File: src/rtl/writeback_arbiter_if.sv
// Writeback bundle: pipeline results, long-latency valid/ready channel, register-file write port and hazard mask.
// master = producers / hazard logic side, slave = the arbiter.
interface writeback_arbiter_if #(
  parameter int XLEN  = 32,
  parameter int DEPTH = 2
);
  logic                   pipe_valid;
  logic [4:0]             pipe_rd;
  logic [XLEN-1:0]        pipe_data;
  logic                   lu_valid;
  logic                   lu_ready;
  logic [4:0]             lu_rd;
  logic [XLEN-1:0]        lu_data;
  logic                   we3;
  logic [4:0]             wa3;
  logic [XLEN-1:0]        wd3;
  logic [31:0]            pend_mask;
  logic [$clog2(DEPTH):0] fifo_count;
  logic                   pipe_stall;

  modport master (
    output pipe_valid, pipe_rd, pipe_data, lu_valid, lu_rd, lu_data,
    input  lu_ready, we3, wa3, wd3, pend_mask, fifo_count, pipe_stall
  );

  modport slave (
    input  pipe_valid, pipe_rd, pipe_data, lu_valid, lu_rd, lu_data,
    output lu_ready, we3, wa3, wd3, pend_mask, fifo_count, pipe_stall
  );
endinterface

File: src/rtl/writeback_arbiter.sv
// Merges pipeline and long-latency results onto one registered RF write port (1 cycle); pipeline never stalls,
// long-latency side queues in a DEPTH-entry FIFO behind lu_ready. Optional starvation guard: WB_STARVE_GUARD_EN.
module writeback_arbiter #(
  parameter int XLEN         = 32,
  parameter int DEPTH        = 2,
  parameter int STARVE_LIMIT = 4
) (
  input  logic                clk,
  input  logic                reset,
  writeback_arbiter_if.slave  wb
);
  localparam int PW = $clog2(DEPTH);
  localparam int CW = PW + 1;

  logic [4:0]      rd_q   [DEPTH];
  logic [XLEN-1:0] data_q [DEPTH];
  logic [DEPTH-1:0] vld_q;
  logic [PW-1:0]   head_q, tail_q;
  logic [CW-1:0]   cnt_q;
  logic            we3_q;
  logic [4:0]      wa3_q;
  logic [XLEN-1:0] wd3_q;
  logic            pipe_win, pop, push, lu_ready;
  logic [31:0]     pend;

  // Writes to x0 are discarded on both sides and never claim the port.
  assign pipe_win = wb.pipe_valid && (wb.pipe_rd != 5'd0);
  assign pop      = !pipe_win && (cnt_q != '0);
  assign lu_ready = reset && (cnt_q < CW'(DEPTH));
  assign push     = wb.lu_valid && lu_ready && (wb.lu_rd != 5'd0);

  always_ff @(posedge clk or negedge reset) begin
    if (!reset) begin
      head_q <= '0;
      tail_q <= '0;
      cnt_q  <= '0;
      vld_q  <= '0;
      we3_q  <= 1'b0;
      wa3_q  <= 5'd0;
      wd3_q  <= '0;
    end else begin
      if (push) begin
        vld_q[tail_q] <= 1'b1;
        tail_q        <= tail_q + PW'(1);
      end
      if (pop) begin
        vld_q[head_q] <= 1'b0;
        head_q        <= head_q + PW'(1);
      end
      case ({push, pop})
        2'b10:   cnt_q <= cnt_q + CW'(1);
        2'b01:   cnt_q <= cnt_q - CW'(1);
        default: cnt_q <= cnt_q;
      endcase
      we3_q <= pipe_win || pop;
      if (pipe_win) begin
        wa3_q <= wb.pipe_rd;
        wd3_q <= wb.pipe_data;
      end else if (pop) begin
        wa3_q <= rd_q[head_q];
        wd3_q <= data_q[head_q];
      end
    end
  end

  // Payload needs no reset: an entry is only observed while its valid bit is set.
  always_ff @(posedge clk) begin
    if (push) begin
      rd_q[tail_q]   <= wb.lu_rd;
      data_q[tail_q] <= wb.lu_data;
    end
  end

  always_comb begin
    pend = '0;
    for (int i = 0; i < DEPTH; i++) begin
      if (vld_q[i]) pend[rd_q[i]] = 1'b1;
    end
  end

`ifdef WB_STARVE_GUARD_EN
  localparam int SW = $clog2(STARVE_LIMIT + 1);
  logic [SW-1:0] starve_q;
  logic          stall_q;

  // Counts edges the queued head loses to the pipeline; fires a one-cycle stall request.
  always_ff @(posedge clk or negedge reset) begin
    if (!reset) begin
      starve_q <= '0;
      stall_q  <= 1'b0;
    end else begin
      stall_q <= 1'b0;
      if (pop || cnt_q == '0) begin
        starve_q <= '0;
      end else if (pipe_win) begin
        if (starve_q == SW'(STARVE_LIMIT - 1)) begin
          starve_q <= '0;
          stall_q  <= 1'b1;
        end else begin
          starve_q <= starve_q + SW'(1);
        end
      end
    end
  end
  assign wb.pipe_stall = stall_q;
`else
  wire unused_starve_limit = (STARVE_LIMIT != 0);
  assign wb.pipe_stall = 1'b0;
`endif

  assign wb.lu_ready   = lu_ready;
  assign wb.we3        = we3_q;
  assign wb.wa3        = wa3_q;
  assign wb.wd3        = wd3_q;
  assign wb.pend_mask  = pend;
  assign wb.fifo_count = cnt_q;
endmodule

File: src/flat_wrapper.sv
// flat-port wrapper written by rule: the top's interface ports become plain ports
module writeback_arbiter_flat 
#(
  parameter int XLEN         = 32,
  parameter int DEPTH        = 2,
  parameter int STARVE_LIMIT = 4
)
  (clk, reset, wb_pipe_valid, wb_pipe_rd, wb_pipe_data, wb_lu_valid, wb_lu_rd, wb_lu_data, wb_lu_ready, wb_we3, wb_wa3, wb_wd3, wb_pend_mask, wb_fifo_count, wb_pipe_stall);
  writeback_arbiter_if #(.XLEN(XLEN), .DEPTH(DEPTH)) wb_i ();
  input  logic clk;
  input  logic reset;
  input wire logic [$bits(wb_i.pipe_valid)-1:0] wb_pipe_valid;
  input wire logic [$bits(wb_i.pipe_rd)-1:0] wb_pipe_rd;
  input wire logic [$bits(wb_i.pipe_data)-1:0] wb_pipe_data;
  input wire logic [$bits(wb_i.lu_valid)-1:0] wb_lu_valid;
  input wire logic [$bits(wb_i.lu_rd)-1:0] wb_lu_rd;
  input wire logic [$bits(wb_i.lu_data)-1:0] wb_lu_data;
  output wire logic [$bits(wb_i.lu_ready)-1:0] wb_lu_ready;
  output wire logic [$bits(wb_i.we3)-1:0] wb_we3;
  output wire logic [$bits(wb_i.wa3)-1:0] wb_wa3;
  output wire logic [$bits(wb_i.wd3)-1:0] wb_wd3;
  output wire logic [$bits(wb_i.pend_mask)-1:0] wb_pend_mask;
  output wire logic [$bits(wb_i.fifo_count)-1:0] wb_fifo_count;
  output wire logic [$bits(wb_i.pipe_stall)-1:0] wb_pipe_stall;
  assign wb_i.pipe_valid = wb_pipe_valid;
  assign wb_i.pipe_rd = wb_pipe_rd;
  assign wb_i.pipe_data = wb_pipe_data;
  assign wb_i.lu_valid = wb_lu_valid;
  assign wb_i.lu_rd = wb_lu_rd;
  assign wb_i.lu_data = wb_lu_data;
  assign wb_lu_ready = wb_i.lu_ready;
  assign wb_we3 = wb_i.we3;
  assign wb_wa3 = wb_i.wa3;
  assign wb_wd3 = wb_i.wd3;
  assign wb_pend_mask = wb_i.pend_mask;
  assign wb_fifo_count = wb_i.fifo_count;
  assign wb_pipe_stall = wb_i.pipe_stall;
  writeback_arbiter #(.XLEN(XLEN), .DEPTH(DEPTH), .STARVE_LIMIT(STARVE_LIMIT)) u_core (.clk(clk), .reset(reset), .wb(wb_i));
endmodule
File: config.mk
export PLATFORM = asap7
export DESIGN_NAME = writeback_arbiter_flat
export DESIGN_NICKNAME = d
export VERILOG_FILES = /design/src/rtl/writeback_arbiter_if.sv /design/src/rtl/writeback_arbiter.sv /design/src/flat_wrapper.sv
export SDC_FILE = /design/constraint.sdc
export NUM_CORES = 1
export LEC_CHECK = 0
export BUFFER_PORTS_ARGS = -buffer_cell BUFx2_ASAP7_75t_R
export CORE_MARGIN = 1
export CORE_UTILIZATION = 59
export CORNER = WC
export CTS_CLUSTER_DIAMETER = 8
export DETAILED_ROUTE_END_ITERATION = 16
export GPL_TIMING_DRIVEN = 0
export PLACE_DENSITY = 0.95
export SYNTH_ARGS = -nofsm -noshare
export SYNTH_HDL_FRONTEND = slang
export SYNTH_SLANG_ARGS = --single-unit
File: constraint.sdc
# times in ps, capacitances in fF
create_clock -name clk -period 912 [get_ports clk]
set_input_delay 182.4 -clock clk [delete_from_list [all_inputs] [get_ports clk]]
set_output_delay 182.4 -clock clk [all_outputs]
set_load 2 [all_outputs]
==> metrics.csv, run 1 <==
stage,metric,value,unit
sta,Worst Tran Pin Value,126,ps
clock_network,Num CTS Buffers,17,
clock_network,clk sinks,118,
floorplanning,Initial Util,0.601,
route,Iteration-0 DRC Markers,157,
worst_setup_path,Worst Setup Start Kind,flip-flop,
placement,final HPWL from detailed placement,1520,um
worst_setup_path,crit path cell chain,"INVx1, AND3x1, AO22x1, BUFx2",
sta,setup TNS,0,ps
synthesis,synthesized cell area,85.1,um2
clock_network,"Reg clk slew, reported paths",21,ps
sta,fin. max-slew vios,0,
sta,Tcrit/Tclk final,0.662,
worst_setup_path,WP data arrival,421,ps
route,antenna-violating nets left,0,
cells_and_area,Finished Layout Cells,943,
synthesis,#FFs+latches synth,118,
sta,fin crit period,604,ps
clock_network,Clock Path Buffers,2,
worst_setup_path,Slowest cell on crit path,DFFASRHQNx1,
pwr,Max VDD drop,0.00188,V
placement,pre-CTS WS,257,ps
sta,Fin. Hold Viols,0,
global_route,largest net degree at the start of global routing,47,
clock_network,TritonCTS clock tree,built,
cells_and_area,P&R area growth vs syn,24.7,%
global_route,grt total ovfl,0,
worst_setup_path,Critical Path RT,730,ps
route,DR WL M4,290,um
pwr,PwrDens,6470,nW/um2
cells_and_area,# diodes,0,
worst_setup_path,slowest cell delay on critical path,105,ps
route,vias,6865,
worst_setup_path,family with the most delay on the worst path,flip-flops,
route,M3 routed wirelength,1010,um
global_route,vias in the first global route,6590,
run_status,outcome,finished clean,
route,DR DRC count,0,
placement,GPL Wtd Cong,0.576,
global_route,Total GRT Usage,0.127,
clock_network,Root Driver,BUFx4,
worst_setup_path,WP buf/inv,2,
placement,placed instance count,910,
sta,Max Clock Freq,1660,MHz
cells_and_area,share of layout cells above drive strength 1,0.392,
route,routed length on M2,648,um
floorplanning,Ports,152,
pwr,Leak,1200,nW
route,routed len/inst,2.15,um
worst_setup_path,Worst Setup End Kind,output pin,
synthesis,sequential cell area fraction in the yosys report,0.449,
clock_network,Clock H-tree levels,4,
cells_and_area,nets@finish,920,
sta,Final WS setup,308,ps
synthesis,mean area per synthesized cell,0.135,um2
clock_network,worst skew pair latency,124,ps
clock_network,post-cts sizing count,0,
flow_run,Max-Cap Viols,0,
sta,setup violators final,0,
synthesis,Synth async-reset ratio,0.373,
floorplanning,CORE AREA,142,um2
route,drt via density,7.28,
clock_network,CTS Hold Bufs,0,
sta,headroom to the max-slew limit,0.605,
route,DR pass1 iterations,4,
synthesis,Cells after Synth,629,
floorplanning,die height,14.0,um
sta,RSZ-0062 raised after global routing,no,
synthesis,Synth Warn #,1,
worst_setup_path,Critical Path Fanout Max,8,
clock_network,post-CTS setup buffer count,0,
sta,Clock Skews,8.65,ps
worst_hold_path,Hold Path Class,input port to asynchronous set/reset pin,
floorplanning,FP Rows,44,
floorplanning,die area,196,um2
synthesis,Most used DFF post-synth,DFFHQNx1,
placement,port bufs,150,
route,DRT Wirelength,2030,um
global_route,wire length of the first global-routing pass,3170,um
synthesis,synth unique cells,34,
worst_setup_path,CP Class,flip-flop to output pin,
floorplanning,Die Wd,14.0,um
==> placed cells by master (no fill, tap or decap), types with 6 or more instances in the layout <==
| cell type | count |
|---|---|
| OA21x2 | 24 |
| AO21x1 | 71 |
| INVx1 | 86 |
| NOR2x1 | 33 |
| AND3x1 | 36 |
| AO21x2 | 19 |
| NAND2x1 | 38 |
| BUFx3 | 15 |
| AND2x2 | 34 |
| AO22x1 | 32 |
| DFFHQNx1 | 74 |
| AO221x1 | 26 |
| OR3x1 | 7 |
| DFFASRHQNx1 | 44 |
| AOI21x1 | 8 |
| BUFx10 | 21 |
| OAI21x1 | 6 |
| AO32x1 | 10 |
| BUFx6f | 6 |
| TIEHIx1 | 44 |
| OA211x2 | 22 |
| BUFx2 | 172 |
==> cell type report <==
cell class              count  area [um2]
multi-input cells         379        38.8
flip-flops and latches    118        38.3
fillers                   641        35.6
repair buffers            151        11.2
clock buffers              28        5.07
plain buffers              43        4.20
inverters                  87        3.82
well taps                  88        2.57
tie cells                  45        1.97
clock inverters             4       0.321
==> Yosys cell counts (all sizes together) (22+ instances only) <==
library cell / number / area share
DFFASRHQN: 44 / 0.20
NAND2: 40 / 0.042
AND2: 36 / 0.038
AO221: 26 / 0.045
DFFHQN: 74 / 0.25
BUF: 43 / 0.049
AND3: 38 / 0.041
INV: 87 / 0.045
OA21: 24 / 0.029
AO22: 32 / 0.049
AO21: 90 / 0.096
OA211: 22 / 0.030
NOR2: 33 / 0.034
==> where the power goes <==
group	switching, W	internal (W)	leakage, nW
Sequential	0.0000326	0.000219	332
Combinational	0.000151	0.000146	757
Clock	0.0000476	0.0000896	107
==> layer usage <==
metal	global-route usage	part of all wire
M2	0.271	0.32
M3	0.267	0.50
M4	0.0447	0.14
M5	0.0388	0.040
M6	0	0
M7	0	0
==> logic make-up after synthesis <==
family	after synthesis	share of synthesized area
AOI/OAI and AO/OA	220	0.285
and+or+nand+nor	157	0.166
DFF	118	0.449
buffers and inverters	130	0.0942
other	2	0.00103
xor gates and xnor gates	2	0.00377
==> sequential cells by signal, summed over array words and instances, names as in the netlist <==
name / flops
u_core.wb.fifo_count: 2
u_core.tail_q: 1
u_core.data_q: 64
u_core.vld_q: 2
u_core.wb.we3: 1
u_core.wb.wa3: 5
u_core.wb.wd3: 32
u_core.head_q: 1
u_core.rd_q: 10
==> stage by stage <==
step	instance area [um2]	hold WS [ps]	power (W)	utilization
6_report	106	70.8	0.000688	0.749
5_1_grt	106	68.0	0.000708	0.749
4_1_cts	106	85.1	0.000685	0.747
3_5_place_dp	101	85.3	0.000549	0.709
3_3_place_gp	101	85.3	0.000542	0.709
2_1_floorplan	87.0	81.0	0.000484	-
==> path summary, 6_finish.rpt <==
kind | start | to | slack [ps] | depth (start not counted)
hold reg to reg | u_core.vld_q[0] | u_core.vld_q[0] | 86 | 1
max in group asynchronous | reset | u_core.wb.wd3[28] | 737 | 2
setup / recovery | u_core.vld_q[1] | wb_pend_mask[14] | 308 | 4
min in group clk | u_core.vld_q[0] | u_core.vld_q[0] | 86 | 1
setup reg to reg | u_core.wb.fifo_count[1] | u_core.data_q[0][12] | 501 | 5
hold / removal | reset | u_core.wb.wa3[1] | 71 | 1
Note: power is estimated with default switching activity, not from simulation.
==> run 2, diff against run 1 <==
Settings changed: ABC_AREA set to 1, CORE_UTILIZATION 59 to 50, PLACE_DENSITY 0.95 to 0.88.
Clock period 912 ps to 550 ps, I/O delays scaled along.
==> run 2 against run 1 <==
Effect of this change: clock power is 72% higher; clock-buffer cell count is 3 lower; via count is 1.3% lower; die area rose by 20%; critical path type unchanged; critical endpoint is now wb_pend_mask[31].
==> metrics.csv, run 2 <==
stage,metric,value,unit
worst_setup_path,Worst Setup EP,wb_pend_mask[31],
sta,Worst Tran Pin Value,197,ps
synthesis,"area leader, netlist",DFFHQNx1,
flow_run,Max-Cap Viols,0,
cells_and_area,share of layout cells above drive strength 1,0.345,
floorplanning,Die Wd,15.3,um
route,M3 routed wirelength,904,um
worst_setup_path,WP buf/inv,2,
synthesis,post-synthesis xor/xnor area fraction,0.00720,
worst_setup_path,FF-to-FF Start,u_core.wb.fifo_count[1],
placement,GPL Wtd Cong,0.585,
synthesis,largest cells by area after synthesis,"DFFHQNx1 (24%), DFFASRHQNx1 (19%), NAND2x1 (7.3%), OA21x2 (6.8%), AO22x1 (6.6%)",
clock_network,Root Driver,BUFx4,
global_route,grt total ovfl,0,
synthesis,Synth async-reset ratio,0.373,
synthesis,synthesized cell area,89.1,um2
synthesis,most common cell in the netlist,INVx1,
synthesis,synth cell count leaders,"INVx1 (115), DFFHQNx1 (74), NAND2x1 (74)",
synthesis,#FFs+latches synth,118,
cells_and_area,most frequent cells in the layout,"BUFx2 (182), INVx1 (117), NAND2x1 (74), DFFHQNx1 (74), OA21x2 (59)",
global_route,wire length of the first global-routing pass,3120,um
clock_network,Clock H-tree levels,4,
synthesis,main combinational cell family by area after synthesis,compound AO/OA/AOI/OAI gates,
sta,Fin. Hold Viols,0,
floorplanning,CORE AREA,176,um2
sta,Max Clock Freq,1900,MHz
sta,Clock Skews,7.47,ps
synthesis,Adder-Cell Fraction of Synth Area,0,
route,drt via density,6.67,
clock_network,Clock Path Buffers,2,
worst_hold_path,Hold Path Class,input port to flip-flop,
floorplanning,die area,236,um2
floorplanning,FP Rows,49,
sta,Tcrit/Tclk final,0.957,
route,Iteration-0 DRC Markers,191,
worst_setup_path,Levels on crit path,4,
synthesis,mean area per synthesized cell,0.129,um2
pwr,Leak,1190,nW
route,routed len/inst,2.00,um
clock_network,post-cts sizing count,0,
synthesis,Cells after Synth,691,
pwr,power after layout,0.00117,W
clock_network,post-CTS setup buffer count,0,
worst_setup_path,R2R cell count,7,
worst_setup_path,FF-to-FF setup slack,90,ps
cells_and_area,P&R area growth vs syn,24.4,%
route,routed length on M2,712,um
synthesis,synth unique cells,28,
worst_setup_path,Slowest cell on crit path,DFFASRHQNx1,
route,DR pass1 iterations,4,
sta,Fin Hold WS,16.4,ps
worst_setup_path,Critical Path Fanout Max,8,
worst_setup_path,CP Class,flip-flop to output pin,
sta,setup violators final,0,
pwr,Max VDD drop,0.00299,V
cells_and_area,"Core Util, Final",0.631,
worst_setup_path,crit path cell chain,"INVx1, AND3x1, AO22x1, BUFx2",
synthesis,Synth Warn #,1,
global_route,largest net degree at the start of global routing,46,
clock_network,CTS Hold Bufs,0,
floorplanning,Ports,152,
synthesis,Most used DFF post-synth,DFFHQNx1,
worst_setup_path,Worst Setup End Kind,output pin,
cells_and_area,Finished Layout Cells,1016,
run_status,outcome,finished clean,
cells_and_area,Largest register FFs,64,
pwr,PwrDens,10600,nW/um2
worst_setup_path,slowest cell delay on critical path,103,ps
route,DR WL M4,297,um
sta,fin. max-slew vios,0,
cells_and_area,nets@finish,984,
worst_setup_path,family with the most delay on the worst path,flip-flops,
placement,port bufs,150,
clock_network,"Reg clk slew, reported paths",20,ps
worst_setup_path,r2r endpoint,u_core.data_q[1][29],
global_route,Total GRT Usage,0.107,
worst_setup_path,Worst Setup Start Kind,flip-flop,
worst_setup_path,CP startpoint,u_core.vld_q[1],
route,DR DRC count,0,
route,DRT Wirelength,2040,um
placement,final HPWL from detailed placement,1590,um
synthesis,Yosys top cell area share,0.242,
worst_setup_path,Critical Path RT,440,ps
global_route,vias in the first global route,6239,
cells_and_area,Top reg by flops,u_core.data_q,
worst_setup_path,WP data arrival,416,ps
clock_network,Num CTS Buffers,17,
cells_and_area,"commonest non-fill, non-tap cell in the layout",BUFx2,
sta,RSZ-0062 raised after global routing,no,
clock_network,TritonCTS clock tree,built,
floorplanning,Initial Util,0.507,
sta,fin crit period,526,ps
synthesis,sequential cell area fraction in the yosys report,0.429,
route,antenna-violating nets left,0,
sta,headroom to the max-slew limit,0.383,
synthesis,post-synthesis simple-gate area fraction,0.196,
synthesis,Compound-Gate Fraction of Synth Area,0.274,
cells_and_area,# diodes,0,
clock_network,worst skew pair latency,122,ps
clock_network,clk sinks,118,
floorplanning,die height,15.3,um
placement,placed instance count,982,
route,vias,6778,
==> run 2: cells by family after synthesis <==
logic type,Yosys count
flops,118
other cells,2
xor+xnor,4
simple gates,194
buf+inv,155
compound gates,218
==> run 2: worst min path at each step <==
stage / start / endpoint / slack [ps] / depth (start not counted)
5_1_grt: wb_pipe_data[29] / u_core.wb.wd3[29] / 11 / 3
6_report: wb_pipe_data[29] / u_core.wb.wd3[29] / 16 / 3
2_1_floorplan: u_core.wb.wd3[21] / u_core.wb.wd3[21] / 79 / 1
4_1_cts: wb_pipe_data[29] / u_core.wb.wd3[29] / 14 / 3
3_5_place_dp: u_core.wb.wd3[21] / u_core.wb.wd3[21] / 83 / 1
3_3_place_gp: u_core.wb.wd3[29] / u_core.wb.wd3[29] / 82 / 1
==> run 2: cell type report <==
class,count,area (um2)
buffer,39,3.11
clock buffer,25,5.12
clock inverter,6,0.408
fill,906,64.9
inverter,116,5.10
multi-input combinational,416,42.5
sequential,118,38.3
tap,98,2.86
tie,45,1.97
timing repair buffer,153,11.5
==> run 2: power breakdown <==
| part | leakage, nW | switching (W) | internal, W | total, W |
|---|---|---|---|---|
| Combinational | 737 | 0.000274 | 0.000239 | 0.000514 |
| Sequential | 339 | 0.0000554 | 0.000369 | 0.000424 |
| Clock | 112 | 0.0000798 | 0.000155 | 0.000235 |
==> run 2: per-stage QoR <==
step	instance area (um2)	TNS [ps]	setup slack, ps
6_report	111	0	23.6
3_5_place_dp	105	-7747	-117
5_1_grt	111	0	6.74
4_1_cts	110	0	4.41
3_3_place_gp	105	-6897	-105
2_1_floorplan	91.0	0	137
==> run 2: metal layers <==
metal | track usage | part of all wire | up-vias
M4 | 0.0368 | 0.15 | 115
M6 | 0 | 0 | 0
M2 | 0.249 | 0.35 | 3500
M7 | 0 | 0 | -
M5 | 0.0446 | 0.060 | 2
M1 | - | - | 2645
M3 | 0.198 | 0.44 | 516
==> run 2: worst min-delay path, delay by kind of cell <==
kind	cells	cell delay, ps
AO/OA/AOI/OAI	2	26
buffers and inverters	1	24
==> run 3, diff against run 2 <==
Settings changed: MAX_ROUTING_LAYER set to M5.
==> run 3 against run 2 <==
Effect of this change: sequential share of layout area stayed put; power barely moved; clock power about the same; cell area unchanged; critical path depth stayed put; global-route usage is 3.2 points higher; via count shrank 0.80%; first-iteration DRC count down 1.6%.
==> metrics.csv, run 3 (same netlist as run 2, synthesis figures left out) <==
stage,metric,value,unit
run_status,outcome,finished clean,
cells_and_area,Top reg by flops,u_core.data_q,
cells_and_area,# fillers,907,
route,M3 routed wirelength,898,um
worst_setup_path,FF-to-FF Start,u_core.wb.fifo_count[1],
cells_and_area,"Core Util, Final",0.631,
clock_network,TritonCTS clock tree,built,
sta,fin. max-slew vios,0,
global_route,Total GRT Usage,0.139,
floorplanning,Ports,152,
sta,Max Clock Freq,1890,MHz
worst_setup_path,R2R cell count,8,
worst_setup_path,CP Class,flip-flop to output pin,
pwr,PwrDens,10600,nW/um2
cells_and_area,most frequent cells in the layout,"BUFx2 (182), INVx1 (117), NAND2x1 (74), DFFHQNx1 (74), OA21x2 (59)",
clock_network,Root Driver,BUFx4,
sta,Tcrit/Tclk final,0.962,
clock_network,Clock H-tree levels,4,
sta,Final WS setup,21.2,ps
route,Iteration-0 DRC Markers,188,
clock_network,Clock Path Buffers,2,
cells_and_area,"commonest non-fill, non-tap cell in the layout",BUFx2,
placement,pre-CTS WS,-117,ps
worst_setup_path,Critical Path Fanout Max,8,
floorplanning,die area,236,um2
placement,GPL Wtd Cong,0.649,
worst_hold_path,Hold Path Origin,wb_pipe_data[29],
cells_and_area,P&R area growth vs syn,24.4,%
worst_setup_path,Worst Setup Start Kind,flip-flop,
cells_and_area,Largest register FFs,64,
worst_setup_path,slowest cell delay on critical path,100,ps
sta,headroom to the max-slew limit,0.385,
sta,RSZ-0062 raised after global routing,no,
worst_setup_path,family with the most delay on the worst path,flip-flops,
route,vias,6724,
cells_and_area,Finished Layout Cells,1016,
global_route,grt total ovfl,0,
pwr,Leak,1190,nW
sta,Worst Tran Pin Value,197,ps
placement,port bufs,150,
floorplanning,Die Wd,15.3,um
clock_network,worst skew pair latency,123,ps
cells_and_area,share of layout cells above drive strength 1,0.345,
worst_hold_path,hold depth,3,
route,routed len/inst,2.00,um
floorplanning,die height,15.3,um
sta,fin crit period,529,ps
worst_setup_path,r2r endpoint,u_core.wb.wd3[27],
route,DRT Wirelength,2030,um
placement,placed instance count,982,
worst_hold_path,hold endpoint,u_core.wb.wd3[29],
route,DR DRC count,0,
sta,Clock Skews,8.50,ps
floorplanning,FP Rows,49,
route,DR pass1 iterations,4,
worst_setup_path,Levels on crit path,4,
placement,final HPWL from detailed placement,1590,um
worst_setup_path,WP data arrival,419,ps
worst_setup_path,FF-to-FF setup slack,91,ps
floorplanning,Initial Util,0.507,
worst_setup_path,Critical Path RT,440,ps
clock_network,Num CTS Buffers,17,
clock_network,clk sinks,118,
cells_and_area,# diodes,0,
clock_network,post-CTS setup buffer count,0,
route,antenna-violating nets left,0,
worst_setup_path,crit path cell chain,"INVx1, AND3x1, AO22x1, BUFx2",
worst_setup_path,WP buf/inv,2,
sta,setup violators final,0,
cells_and_area,nets@finish,984,
global_route,wire length of the first global-routing pass,3130,um
clock_network,"Reg clk slew, reported paths",21,ps
flow_run,Max-Cap Viols,0,
route,routed length on M2,737,um
worst_setup_path,Worst Setup End Kind,output pin,
worst_setup_path,Slowest cell on crit path,DFFASRHQNx1,
sta,Fin. Hold Viols,0,
pwr,Max VDD drop,0.00299,V
global_route,vias in the first global route,6206,
route,DR WL M4,269,um
global_route,largest net degree at the start of global routing,46,
floorplanning,CORE AREA,176,um2
worst_hold_path,Hold Path Class,input port to flip-flop,
route,drt via density,6.62,
run 3: cell counts in the layout (fill, tap and decap cells not counted):
Identical to the previous run, type by type.
run 3: final cells by class:
class,count,area (um2),share of cell area
multi-input cells,416,42.5,0.384
inverters,116,5.10,0.0460
tie cells,45,1.97,0.0178
well taps,98,2.86,0.0258
clock buffers,25,5.12,0.0462
flip-flops and latches,118,38.3,0.345
clock inverters,6,0.408,0.00368
repair buffers,153,11.5,0.104
plain buffers,39,3.11,0.0280
run 3: repair_timing:
| item | in CTS | in global routing |
|---|---|---|
| gates resized for setup | 0 | 0 |
| hold buffers | 0 | 1 |
| endpoints found under the setup margin | 0 | 0 |
| hold endpoints to repair | 0 | 10 |
run 3: through the flow:
step | TNS (ps) | hold slack, ps | total power, W | instance area, um2
after floorplan | 0 | 79.2 | 0.000826 | 91.0
after global placement | -6905 | 82.4 | 0.000932 | 105
after detailed placement | -7755 | 83.1 | 0.000941 | 105
after CTS | 0 | 14.4 | 0.00117 | 110
after global routing | 0 | 10.9 | 0.00121 | 111
final | 0 | 16.8 | 0.00117 | 111
run 3: power by group:
group	total (W)	switching [W]	internal [W]
sequential	0.000424	0.0000553	0.000369
combinational	0.000514	0.000274	0.000239
clock	0.000235	0.0000800	0.000155
run 3: worst max-delay path by stage:
stage	start	to	slack, ps
2_1_floorplan	u_core.wb.fifo_count[1]	u_core.wb.wa3[0]	137
3_3_place_gp	reset	u_core.data_q[1][29]	-106
3_5_place_dp	reset	u_core.data_q[1][29]	-117
4_1_cts	reset	u_core.data_q[1][29]	4
5_1_grt	u_core.vld_q[1]	wb_pend_mask[30]	6
6_report	u_core.vld_q[0]	wb_pend_mask[31]	21
run 3: per-layer routing:
metal / track usage / part of all wire / up-vias
M7: - / 0 / -
M6: - / 0 / 0
M5: 0.0432 / 0.062 / 0
M4: 0.0368 / 0.13 / 110
M3: 0.197 / 0.44 / 487
M2: 0.252 / 0.36 / 3482
M1: - / - / 2645
run 3: tightest hold or removal path, stage by stage:
cell and delay, ps:
BUFx2 24, AOI22x1 14, OAI21x1 12
